--- config.mk ---
export PLATFORM = asap7
export DESIGN_NAME = fpu_issue_arbiter
export DESIGN_NICKNAME = d
export VERILOG_FILES = /design/src/rtl/fpu_issue_arbiter.sv
export SDC_FILE = /design/constraint.sdc
export NUM_CORES = 1
export LEC_CHECK = 0
export BUFFER_PORTS_ARGS = -buffer_cell BUFx4_ASAP7_75t_R
export CORE_MARGIN = 1.5
export CORE_UTILIZATION = 49
export CORNER = TC
export CTS_CLUSTER_SIZE = 25
export DETAILED_ROUTE_END_ITERATION = 12
export PLACE_DENSITY = 0.81
export SLEW_MARGIN = 20
export SYNTH_ARGS = -nofsm -noshare
export SYNTH_HDL_FRONTEND = slang
export SYNTH_SLANG_ARGS = --single-unit
--- constraint.sdc ---
# times in ps, capacitances in fF
create_clock -name clk -period 480 [get_ports clk]
set_clock_uncertainty 5 [all_clocks]
set_input_delay 96 -clock clk [delete_from_list [all_inputs] [get_ports clk]]
set_output_delay 96 -clock clk [all_outputs]
set_load 3 [all_outputs]
--- src/rtl/fpu_issue_arbiter.sv ---
// Round-robin issue arbiter sharing one Q15 fixed-point unit among NREQ requesters, one op in flight.
// Optional macro FPU_ARB_NAN_FLAG_EN enables the rsp_nan result flag (tied 0 when undefined).
module fpu_issue_arbiter #(
  parameter int NREQ        = 2,
  parameter int IDW         = 1,
  parameter int DIV_TIMEOUT = 255
) (
  input  logic                 clk,
  input  logic                 reset,
  input  logic [NREQ-1:0]      req_valid,
  output logic [NREQ-1:0]      req_ready,
  input  logic [4*NREQ-1:0]    req_op,
  input  logic [64*NREQ-1:0]   req_a,
  input  logic [64*NREQ-1:0]   req_b,
  output logic [3:0]           fpu_op,
  output logic [63:0]          fpu_a,
  output logic [63:0]          fpu_b,
  input  logic                 fpu_busy,
  input  logic [63:0]          fpu_res,
  output logic                 rsp_valid,
  input  logic                 rsp_ready,
  output logic [IDW-1:0]       rsp_id,
  output logic [63:0]          rsp_data,
  output logic                 rsp_err,
  output logic                 rsp_nan,
  output logic [2:0]           dbg_state
);

  // Handshakes: a request transfers on a cycle where req_valid[i] & req_ready[i]; a response
  // transfers on rsp_valid & rsp_ready, and rsp_* fields hold steady while rsp_valid waits.

  typedef enum logic [2:0] {
    S_IDLE      = 3'd0,
    S_EXEC      = 3'd1,
    S_DIV_START = 3'd2,
    S_DIV_WAIT  = 3'd3,
    S_ERR_RESP  = 3'd4,
    S_RESP      = 3'd5
  } state_t;

  localparam logic [3:0]  OP_DIV       = 4'b0011;
  localparam logic [16:0] TIMEOUT_LAST = 17'(DIV_TIMEOUT);

  state_t          state, state_next;
  logic [IDW-1:0]  rr_ptr;
  logic [3:0]      op_q;
  logic [63:0]     a_q, b_q;
  logic [IDW-1:0]  id_q;
  logic [63:0]     data_q;
  logic            err_q;
  logic [15:0]     div_cnt;
  logic            seen_busy;

  logic            grant_found;
  logic [IDW-1:0]  grant_idx;
  logic [3:0]      sel_op;
  logic [63:0]     sel_a, sel_b;
  logic            div_done, div_timeout;

  function automatic logic op_legal(input logic [3:0] op);
    case (op)
      4'b0111, 4'b1011, 4'b1110, 4'b1111: op_legal = 1'b0;
      default:                            op_legal = 1'b1;
    endcase
  endfunction

  // Later assignments win: indices at/after rr_ptr override the wrapped ones, lowest first.
  always_comb begin
    grant_found = 1'b0;
    grant_idx   = '0;
    for (int i = NREQ - 1; i >= 0; i--) begin
      if (req_valid[i] && (IDW'(i) < rr_ptr)) begin
        grant_found = 1'b1;
        grant_idx   = IDW'(i);
      end
    end
    for (int i = NREQ - 1; i >= 0; i--) begin
      if (req_valid[i] && (IDW'(i) >= rr_ptr)) begin
        grant_found = 1'b1;
        grant_idx   = IDW'(i);
      end
    end
  end

  always_comb begin
    sel_op = '0;
    sel_a  = '0;
    sel_b  = '0;
    for (int i = 0; i < NREQ; i++) begin
      if (grant_idx == IDW'(i)) begin
        sel_op = req_op[4*i +: 4];
        sel_a  = req_a[64*i +: 64];
        sel_b  = req_b[64*i +: 64];
      end
    end
  end

  // The unit raises busy only after launch, so completion needs at least one busy cycle first.
  assign div_done    = (state == S_DIV_WAIT) && !fpu_busy && seen_busy;
  assign div_timeout = (state == S_DIV_WAIT) && !div_done &&
                       (({1'b0, div_cnt} + 17'd1) >= TIMEOUT_LAST);

  always_ff @(posedge clk) begin
    if (!reset) state <= S_IDLE;
    else        state <= state_next;
  end

  always_comb begin
    state_next = state;
    req_ready  = '0;
    fpu_op     = 4'b0000;
    fpu_a      = '0;
    fpu_b      = '0;
    case (state)
      S_IDLE: begin
        for (int i = 0; i < NREQ; i++) begin
          req_ready[i] = grant_found && (grant_idx == IDW'(i));
        end
        if (grant_found) begin
          if (!op_legal(sel_op))     state_next = S_ERR_RESP;
          else if (sel_op == OP_DIV) state_next = S_DIV_START;
          else                       state_next = S_EXEC;
        end
      end
      S_EXEC: begin
        fpu_op     = op_q;
        fpu_a      = a_q;
        fpu_b      = b_q;
        state_next = S_RESP;
      end
      S_DIV_START: begin
        fpu_op = OP_DIV;
        fpu_a  = a_q;
        fpu_b  = b_q;
        if (!fpu_busy) state_next = S_DIV_WAIT;
      end
      S_DIV_WAIT: begin
        fpu_op = OP_DIV;
        fpu_a  = a_q;
        fpu_b  = b_q;
        if (div_done || div_timeout) state_next = S_RESP;
      end
      S_ERR_RESP: state_next = S_RESP;
      S_RESP: begin
        if (rsp_ready) state_next = S_IDLE;
      end
      default: state_next = S_IDLE;
    endcase
  end

  always_ff @(posedge clk) begin
    if (!reset) begin
      rr_ptr    <= '0;
      op_q      <= '0;
      a_q       <= '0;
      b_q       <= '0;
      id_q      <= '0;
      data_q    <= '0;
      err_q     <= 1'b0;
      div_cnt   <= '0;
      seen_busy <= 1'b0;
    end else begin
      case (state)
        S_IDLE: begin
          if (grant_found) begin
            op_q   <= sel_op;
            a_q    <= sel_a;
            b_q    <= sel_b;
            id_q   <= grant_idx;
            data_q <= '0;
            err_q  <= 1'b0;
          end
        end
        S_EXEC: data_q <= fpu_res;
        S_DIV_START: begin
          div_cnt   <= '0;
          seen_busy <= 1'b0;
        end
        S_DIV_WAIT: begin
          div_cnt <= div_cnt + 16'd1;
          if (fpu_busy) seen_busy <= 1'b1;
          if (div_done) begin
            data_q <= fpu_res;
          end else if (div_timeout) begin
            data_q <= '0;
            err_q  <= 1'b1;
          end
        end
        S_ERR_RESP: begin
          data_q <= '0;
          err_q  <= 1'b1;
        end
        S_RESP: begin
          if (rsp_ready) rr_ptr <= (id_q == IDW'(NREQ - 1)) ? '0 : id_q + IDW'(1);
        end
        default: ;
      endcase
    end
  end

`ifdef FPU_ARB_NAN_FLAG_EN
  localparam logic [63:0] NAN_CODE = 64'h8000_0000_0000_0000;
  logic nan_q;

  // Divide timeouts report as NaN alongside the saturated-result code.
  always_ff @(posedge clk) begin
    if (!reset) begin
      nan_q <= 1'b0;
    end else begin
      case (state)
        S_IDLE:     if (grant_found) nan_q <= 1'b0;
        S_EXEC:     nan_q <= (fpu_res == NAN_CODE);
        S_DIV_WAIT: begin
          if (div_done)         nan_q <= (fpu_res == NAN_CODE);
          else if (div_timeout) nan_q <= 1'b1;
        end
        S_ERR_RESP: nan_q <= 1'b0;
        default: ;
      endcase
    end
  end
  assign rsp_nan = nan_q;
`else
  assign rsp_nan = 1'b0;
`endif

  assign rsp_valid = (state == S_RESP);
  assign rsp_id    = id_q;
  assign rsp_data  = data_q;
  assign rsp_err   = err_q;
  assign dbg_state = state;

endmodule

==> impl_metrics.env, run 1 <==
export IMPL_status="finished, final reports clean"
export IMPL_vias=14068
export IMPL_core_area_um2=311
export IMPL_grt_pass1_vias=12453
export IMPL_grt_use_total_pct=13.7
export IMPL_ios=539
export IMPL_grt_overflow=0
export IMPL_fin_crit_ps=465
export IMPL_final_nets=2016
export IMPL_h_tree_depth=1
export IMPL_cp_startpoint="dbg_state[1]"
export IMPL_synth_seq_area_share_pct=41.4
export IMPL_synth_nets=1551
export IMPL_clk_latency_ps=101
export IMPL_p_int_mw=1.76
export IMPL_m4_length_um=1080
export IMPL_m3WireLength_um=2060
export IMPL_hold_violations=0
export IMPL_synth_distinct_cells=30
export IMPL_rsz0062_at_grt="no"
export IMPL_timing_final_crit_share_pct=96.8
export IMPL_slew_violations=0
export IMPL_wl_m2_um=1600
export IMPL_crit_type="reg -> out"
export IMPL_die_height_um=20.7
export IMPL_drt_iter0_markers=379
export IMPL_syn_inst=1217
export IMPL_grt_pass1_wl_um=7420
export IMPL_tns_ps=0
export IMPL_dieWidth_um=20.7
export IMPL_r2r_start="div_cnt[1]"
export IMPL_drc=0
export IMPL_p_sw_share_pct=36.1
export IMPL_drive_gt1_share_pct=50.7
export IMPL_p_leak_nw=216
export IMPL_cts_root_buf="BUFx4"
export IMPL_rows=65
export IMPL_min_path_type="in -> reg"
export IMPL_cp_max_fo=59
export IMPL_ys_seq_elements=219
export IMPL_clock_sinks=219
export IMPL_fmax_mhz=2150
export IMPL_synth_cell_area_um2=154
export IMPL_pwr_share_clk_pct=16.0
export IMPL_die_area_um2=430
export IMPL_yosysWarnings=1
export IMPL_end_kind="primary output"
export IMPL_antenna_left=0
export IMPL_wl_per_cell_um=2.82
export IMPL_n_antenna_cell=0
export IMPL_max_vdd_ir_drop_v=0.00459
export IMPL_ctsLongestPathBuffers=3
export IMPL_slew_headroom_pct=36.6
export IMPL_hp_start="fpu_res[3]"
export IMPL_dp_hpwl_um=3910
export IMPL_comb_power_share_pct=49.8
export IMPL_power_density_mw_per_mm2=12900
export IMPL_totalWireLength_um=5170
export IMPL_area_growth_pct=38.7
export IMPL_gp_congestion=0.620
export IMPL_io_buffers=537
export IMPL_pwr_share_seq_pct=34.2
export IMPL_final_core_util_pct=68.8
export IMPL_p_sw_uw=994
export IMPL_avgSynthCellArea_um2=0.127
export IMPL_cp_arrival_ps=364
export IMPL_drt_vias_per_instance=7.68
export IMPL_worst_pin_slew_ps=203
export IMPL_postCtsHoldBufs=0
export IMPL_required_ps=379
export IMPL_firstDrtPassIters=4
export IMPL_clk_pin_slew_ps=16
export IMPL_initial_core_util_pct=49.6
export IMPL_finalSetupViolCount=0
export IMPL_maxCapViolations=0
export IMPL_startpoint_type="flop"
export IMPL_grt_max_degree=196
export IMPL_numCtsBuffers=27
export IMPL_cts_tree="built"
[placed cells by master, fill, tap and decap left out, types with 23 or more instances in the layout]
| master | count |
|---|---|
| AO222x2 | 71 |
| OA211x2 | 67 |
| AO21x1 | 70 |
| BUFx8 | 24 |
| AO32x1 | 67 |
| BUFx4 | 540 |
| AND2x2 | 83 |
| NAND2x1 | 71 |
| AND3x1 | 147 |
| NOR2x1 | 77 |
| OA21x2 | 23 |
| INVx1 | 154 |
| DFFHQNx1 | 216 |
[cells in the mapped netlist]
cell type | number | area [um2]
AND2x2 | 83 | 7.26
AND3x1 | 147 | 12.9
AND4x1 | 2 | 0.204
AND5x1 | 1 | 0.117
AO21x1 | 71 | 6.21
AO21x2 | 1 | 0.102
AO221x1 | 2 | 0.292
AO222x2 | 71 | 12.4
AO31x2 | 1 | 0.233
AO32x1 | 67 | 7.81
AOI211x1 | 1 | 0.175
AOI21x1 | 5 | 0.583
BUFx2 | 121 | 8.82
BUFx3 | 2 | 0.175
DFFHQNx1 | 219 | 63.9
INVx1 | 154 | 6.74
NAND2x1 | 71 | 6.21
NOR2x1 | 77 | 6.74
NOR3x1 | 2 | 0.321
OA211x2 | 67 | 7.81
OA21x2 | 23 | 2.35
OAI21x1 | 6 | 0.700
OAI22x1 | 1 | 0.146
OR2x2 | 3 | 0.262
OR3x1 | 8 | 0.700
OR4x1 | 6 | 0.612
OR4x2 | 1 | 0.117
OR5x1 | 2 | 0.233
TIELOx1 | 1 | 0.0437
XNOR2x2 | 1 | 0.160
[power groups by stage]
stage	Sequential, mW	Clock [mW]	Combinational (mW)
5_1_grt	0.950	0.461	1.42
6_report	0.942	0.440	1.37
2_1_floorplan	0.947	0	0.987
3_3_place_gp	0.962	0	1.32
3_5_place_dp	0.964	0	1.33
4_1_cts	0.945	0.442	1.33
[kinds of logic after synthesis]
family                    count (synthesis)  synth area share (%)
DFF                                     219                  41.4
xor gates and xnor gates                  1                 0.104
AOI/OAI and AO/OA                       316                  25.2
and+or+nand+nor                         403                  23.1
other                                     1                0.0284
buffers and inverters                   277                  10.2
[per-layer routing]
metal	GRT usage, %	part of all wire [%]	vias to the layer above
M1	-	-	5241
M2	26.9	31	7162
M3	23.3	40	1353
M4	11.9	21	306
M5	6.17	8.1	6
M6	0	0.097	0
M7	0	0	-
[critical path, stage by stage, from the launching register on]
cell	delay, ps
DFFHQNx2	77
NAND2x1	22
NAND2x1	18
BUFx6f	46
NOR2x1	30
BUFx4	37
[metrics by stage]
stage | worst slack (ps) | instance area (um2) | std cells | power (mW) | hold WS [ps]
global placement | 80.2 | 206 | 1777 | 2.28 | 57.6
floorplan | 114 | 154 | 1217 | 1.93 | 54.7
global route | 2.21 | 214 | 1832 | 2.83 | 10.0
CTS | 0.869 | 212 | 1826 | 2.72 | 14.2
finish | 15.4 | 214 | 1832 | 2.75 | 17.6
detailed placement | 74.2 | 206 | 1777 | 2.29 | 59.4
[area by class of cell]
type | instances | area (um2)
Clock buffer | 47 | 6.40
Tap cell | 130 | 3.79
Inverter | 154 | 6.74
Multi-Input combinational cell | 720 | 74.6
Clock inverter | 2 | 0.175
Tie cell | 1 | 0.0437
Fill cell | 1617 | 96.8
Sequential cell | 219 | 63.9
Timing Repair Buffer | 559 | 58.3
[timing repair]
| action | 4_1_cts | 5_1_grt |
|---|---|---|
| setup buffers | 0 | 2 |
| gates resized for setup | 0 | 2 |
| endpoints found under the setup margin | 0 | 100 |
[final timing paths]
path | endpoint | slack, ps | depth (start not counted)
setup reg to reg | rsp_data[55] | 63 | 7
hold reg to reg | div_cnt[3] | 60 | 1
setup / recovery | fpu_b[49] | 15 | 5
hold / removal | rsp_data[3] | 18 | 2
[registers in the layout (all words and copies together), names as in the netlist]
signal / flops
a_q: 64
b_q: 64
dbg_state: 3
div_cnt: 16
op_q: 4
rr_ptr: 1
rsp_data: 64
rsp_err: 1
rsp_id: 1
seen_busy: 1
No activity file was read; power rests on OpenSTA's default activity.
==> inputs of run 2 (changes only) <==
MAX_ROUTING_LAYER = M5   (was unset)
RECOVER_POWER = 50   (was unset)
==> run 2 against run 1 <==
Effect of this change:
- via count is 0.15% lower
- wire length is 0.87% lower
- die area stayed put
- global-route usage is 3.9 points higher
- cell count is 0.38% lower
- count of clock-buffer cells in the layout is 3 lower
- largest cell class unchanged
- fmax is 0.26% lower
- flip-flop and latch count stayed put
==> impl_metrics.env, run 2 (synthesis results as in run 1) <==
export IMPL_status="finished, final reports clean"
export IMPL_rsz0062_at_grt="no"
export IMPL_max_stage_delay_ps=89
export IMPL_min_path_type="in -> reg"
export IMPL_cpMaxStageDelayCell="BUFx4f"
export IMPL_fmax_mhz=2150
export IMPL_worst_pin_slew_ps=308
export IMPL_cts_tree="built"
export IMPL_timing_final_crit_share_pct=97.0
export IMPL_crit_buf_inv=3
export IMPL_dp_hpwl_um=3870
export IMPL_clk_latency_ps=98
export IMPL_firstDrtPassIters=5
export IMPL_finalSetupViolCount=0
export IMPL_dieWidth_um=20.7
export IMPL_drive_gt1_share_pct=50.3
export IMPL_rows=65
export IMPL_max_vdd_ir_drop_v=0.00536
export IMPL_wl_per_cell_um=2.81
export IMPL_drt_iter0_markers=375
export IMPL_cts_setup_buffers=0
export IMPL_maxCapViolations=0
export IMPL_crit_type="reg -> reg"
export IMPL_power_density_mw_per_mm2=12900
export IMPL_cp_arrival_ps=548
export IMPL_vias=14047
export IMPL_clock_sinks=219
export IMPL_h_tree_depth=1
export IMPL_ctsLongestPathBuffers=3
export IMPL_final_common_cell="BUFx4"
export IMPL_antenna_left=0
export IMPL_initial_core_util_pct=49.6
export IMPL_cp_max_fo=105
export IMPL_io_buffers=537
export IMPL_startpoint_type="flop"
export IMPL_grt_max_degree=196
export IMPL_reg2reg_setup_slack_ps=14
export IMPL_totalWireLength_um=5120
export IMPL_tns_ps=0
export IMPL_end_kind="flop"
export IMPL_layout_common_cells="542 x BUFx4, 218 x DFFHQNx1, 154 x INVx1"
export IMPL_core_area_um2=311
export IMPL_instances_no_fill=1825
export IMPL_grt_overflow=0
export IMPL_die_height_um=20.7
export IMPL_numCtsBuffers=26
export IMPL_place_area_um2=206
export IMPL_n_antenna_cell=0
export IMPL_slew_violations=0
export IMPL_grt_use_total_pct=17.6
export IMPL_slew_headroom_pct=3.71
export IMPL_path_cells="BUFx3, AND3x1, OAI21x1, BUFx10, BUFx4f, AO222x2, AND2x2"
export IMPL_postCtsHoldBufs=0
export IMPL_grt_pass1_vias=12503
export IMPL_clk_pin_slew_ps=17
export IMPL_final_area_um2=213
export IMPL_final_core_util_pct=68.4
export IMPL_cts_root_buf="BUFx4"
export IMPL_final_nets=2010
export IMPL_fin_crit_ps=466
export IMPL_cts_resized=1
export IMPL_grt_pass1_wl_um=7330
export IMPL_critPathTopFamily="buffers and inverters"
export IMPL_dp_cells=1777
export IMPL_drt_vias_per_instance=7.70
export IMPL_drc=0
export IMPL_gp_congestion=0.676
export IMPL_hold_violations=0
export IMPL_area_growth_pct=37.9
export IMPL_ios=539
export IMPL_p_leak_nw=213
export IMPL_required_ps=563
export IMPL_die_area_um2=430
run 2: changes by cell type in the layout (fill, tap and decap cells not counted), moves of 2 or more:
cell      before  now
BUFx2         14    7
BUFx16f        2    0
BUFx3         13    5
BUFx24         2    0
DFFHQNx1     216  218
BUFx4        540  542
BUFx6f         3    5
INVx3          1    3
DFFHQNx2       3    1
BUFx4f         4   10
run 2: layer usage:
metal  track usage (%)  wire (um)  part of all wire [%]
M2                29.4       1740                    34
M3                23.4       2070                    40
M4                8.68        928                    18
M5                5.58        386                   7.5
M6                   -          0                     0
M7                   -          0                     0
run 2: worst register-to-register path, stage delays in order (launching register included):
cell,delay [ps]
DFFHQNx1,57
BUFx3,36
AND3x1,53
OAI21x1,25
BUFx10,41
BUFx4f,110
AO222x2,107
AND2x2,22
run 2: path summary, 6_finish.rpt:
check | startpoint | to | cells after the start
setup / recovery | dbg_state[0] | a_q[55] | 7
hold / removal | fpu_res[23] | rsp_data[23] | 2
setup reg to reg | dbg_state[0] | a_q[55] | 7
hold reg to reg | div_cnt[3] | div_cnt[3] | 1
run 2: cell type report:
cell class | instances | area (um2)
Inverter | 154 | 6.74
Clock buffer | 44 | 6.66
Tie cell | 1 | 0.0437
Fill cell | 1635 | 98.1
Tap cell | 130 | 3.79
Timing Repair Buffer | 554 | 56.7
Clock inverter | 3 | 0.219
Sequential cell | 219 | 63.9
Multi-Input combinational cell | 720 | 74.7
run 2: through the flow:
| stage | total power, mW | setup WS [ps] | hold slack, ps |
|---|---|---|---|
| after floorplan | 1.93 | 114 | 54.7 |
| after global placement | 2.29 | 72.1 | 57.6 |
| after detailed placement | 2.29 | 66.0 | 58.4 |
| after CTS | 2.74 | 2.78 | 15.9 |
| after global routing | 2.82 | 5.00 | 12.9 |
| final | 2.74 | 14.2 | 19.6 |
run 2: report_power, final:
part | internal [mW] | switching (mW)
combinational | 0.636 | 0.706
clock | 0.258 | 0.198
sequential | 0.850 | 0.0883
total | 1.74 | 0.992
==> inputs of run 3 (changes only) <==
ABC_CLOCK_PERIOD_IN_PS = 480   (was unset)
CORE_MARGIN = 2.5   (was 1.5)
CORE_UTILIZATION = 50   (was 49)
CTS_BUF_LIST = BUFx8_ASAP7_75t_R   (was unset)
PLACE_DENSITY = 0.82   (was 0.81)
==> run 3 against run 2 <==
Effect of this change:
- global-route usage fell by 1.1 points
- cell count down 0.22%
- non-clock buffer count shrank 2
==> impl_metrics.env, run 3 (synthesis results as in run 1) <==
export IMPL_dp_cells=1773
export IMPL_max_stage_delay_ps=85
export IMPL_reg2reg_setup_slack_ps=11
export IMPL_pwr_share_clk_pct=16.2
export IMPL_cp_arrival_ps=376
export IMPL_min_path_type="in -> reg"
export IMPL_cpMaxStageDelayCell="DFFHQNx1"
export IMPL_timing_final_crit_share_pct=99.4
export IMPL_ios=539
export IMPL_end_kind="primary output"
export IMPL_grt_pass1_vias=12399
export IMPL_drive_gt1_share_pct=50.1
export IMPL_dieWidth_um=22.6
export IMPL_layout_common_cells="537 x BUFx4, 218 x DFFHQNx1, 158 x INVx1"
export IMPL_grt_use_total_pct=16.5
export IMPL_hold_violations=0
export IMPL_firstDrtPassIters=4
export IMPL_drt_iter0_markers=487
export IMPL_crit_buf_inv=2
export IMPL_instances_no_fill=1821
export IMPL_p_sw_uw=992
export IMPL_grt_pass1_wl_um=7960
export IMPL_crit_type="reg -> out"
export IMPL_critPathTopFamily="buffers and inverters"
export IMPL_final_common_cell="BUFx4"
export IMPL_startpoint_type="flop"
export IMPL_p_leak_nw=213
export IMPL_area_growth_pct=37.8
export IMPL_ctsLongestPathBuffers=3
export IMPL_final_nets=2008
export IMPL_cp_max_fo=74
export IMPL_io_buffers=537
export IMPL_slew_headroom_pct=26.0
export IMPL_die_height_um=22.6
export IMPL_final_core_util_pct=70.3
export IMPL_tns_ps=0
export IMPL_required_ps=379
export IMPL_fmax_mhz=2100
export IMPL_totalWireLength_um=5690
export IMPL_clock_sinks=219
export IMPL_drc=0
export IMPL_cts_tree="built"
export IMPL_drt_vias_per_instance=7.70
export IMPL_wl_m2_um=1920
export IMPL_reg2regPathDepth=7
export IMPL_h_tree_depth=1
export IMPL_fill_cells=1548
export IMPL_gp_congestion=0.679
export IMPL_clk_pin_slew_ps=16
export IMPL_grt_max_degree=196
export IMPL_dp_hpwl_um=4460
export IMPL_m4_length_um=1090
export IMPL_pwr_share_seq_pct=34.7
export IMPL_postCtsHoldBufs=0
export IMPL_rsz0062_at_grt="no"
export IMPL_numCtsBuffers=26
export IMPL_power_density_mw_per_mm2=12800
export IMPL_clk_latency_ps=82
export IMPL_cts_root_buf="BUFx8"
export IMPL_initial_core_util_pct=51.0
export IMPL_maxCapViolations=0
export IMPL_path_cells="NAND2x1, BUFx4f, AND3x1, BUFx4"
export IMPL_vias=14026
export IMPL_slew_violations=0
export IMPL_finalSetupViolCount=0
export IMPL_cp_num_cells=4
export IMPL_wl_per_cell_um=3.12
export IMPL_hold_depth=2
export IMPL_status="finished, final reports clean"
export IMPL_grt_overflow=0
export IMPL_die_area_um2=509
export IMPL_fin_crit_ps=477
export IMPL_worst_pin_slew_ps=237
export IMPL_rows=64
export IMPL_comb_power_share_pct=49.1
export IMPL_antenna_left=0
export IMPL_p_int_mw=1.73
export IMPL_p_sw_share_pct=36.4
export IMPL_n_antenna_cell=0
export IMPL_dp_slack_ps=86.7
export IMPL_max_vdd_ir_drop_v=0.00904
export IMPL_m3WireLength_um=2170
export IMPL_core_area_um2=302
export IMPL_fin_ws_ps=2.79
==> run 3: cell types whose count changed in the layout (fill, tap and decap cells not counted), moves of 2 or more <==
cell / previous run / this run
BUFx4f: 10 / 1
BUFx8: 24 / 34
INVx2: 0 / 8
BUFx2: 7 / 3
BUFx10: 5 / 1
BUFx4: 542 / 537
INVx3: 3 / 1
INVx1: 154 / 158
==> run 3: stage by stage <==
| stage | total power [mW] | area [um2] | hold WS, ps |
|---|---|---|---|
| after global placement | 2.29 | 206 | 57.0 |
| after detailed placement | 2.30 | 206 | 57.2 |
| after CTS | 2.72 | 212 | 32.0 |
| final | 2.72 | 213 | 36.0 |
| after floorplan | 1.93 | 154 | 54.7 |
| after global routing | 2.81 | 213 | 30.4 |
==> run 3: final timing paths <==
check          startpoint           end
max          dbg_state[0]     fpu_a[47]
min           fpu_res[62]  rsp_data[62]
max reg2reg    div_cnt[1]  rsp_data[47]
min reg2reg    div_cnt[3]    div_cnt[3]
==> run 3: area by class of cell <==
type                            instances  area (um2)  area share (%)
Tap cell                              128        3.73            1.76
Sequential cell                       219        63.9            30.0
Clock inverter                         13       0.714           0.336
Multi-Input combinational cell        720        74.7            35.1
Tie cell                                1      0.0437          0.0206
Clock buffer                           34        5.95            2.80
Timing Repair Buffer                  552        56.9            26.7
Inverter                              154        6.74            3.17
==> run 3: power by group through the flow <==
stage | clock network (mW) | registers, mW | logic [mW]
detailed placement | 0 | 0.963 | 1.33
global route | 0.463 | 0.952 | 1.39
finish | 0.440 | 0.945 | 1.34
global placement | 0 | 0.961 | 1.33
floorplan | 0 | 0.947 | 0.987
CTS | 0.443 | 0.945 | 1.34
==> run 3: repair_timing <==
item	4_1_cts	5_1_grt
endpoints found under the hold margin	0	0
setup buffers	0	0
gates resized for setup	0	3
endpoints found under the setup margin	0	61
==> run 3: routing by layer <==
layer	share of wire, %	global-route usage [%]	vias up
M1	-	-	5224
M2	34	26.9	7207
M3	38	20.9	1301
M4	19	9.30	294
M5	9.0	5.95	0
M6	0	-	0
M7	0	-	-
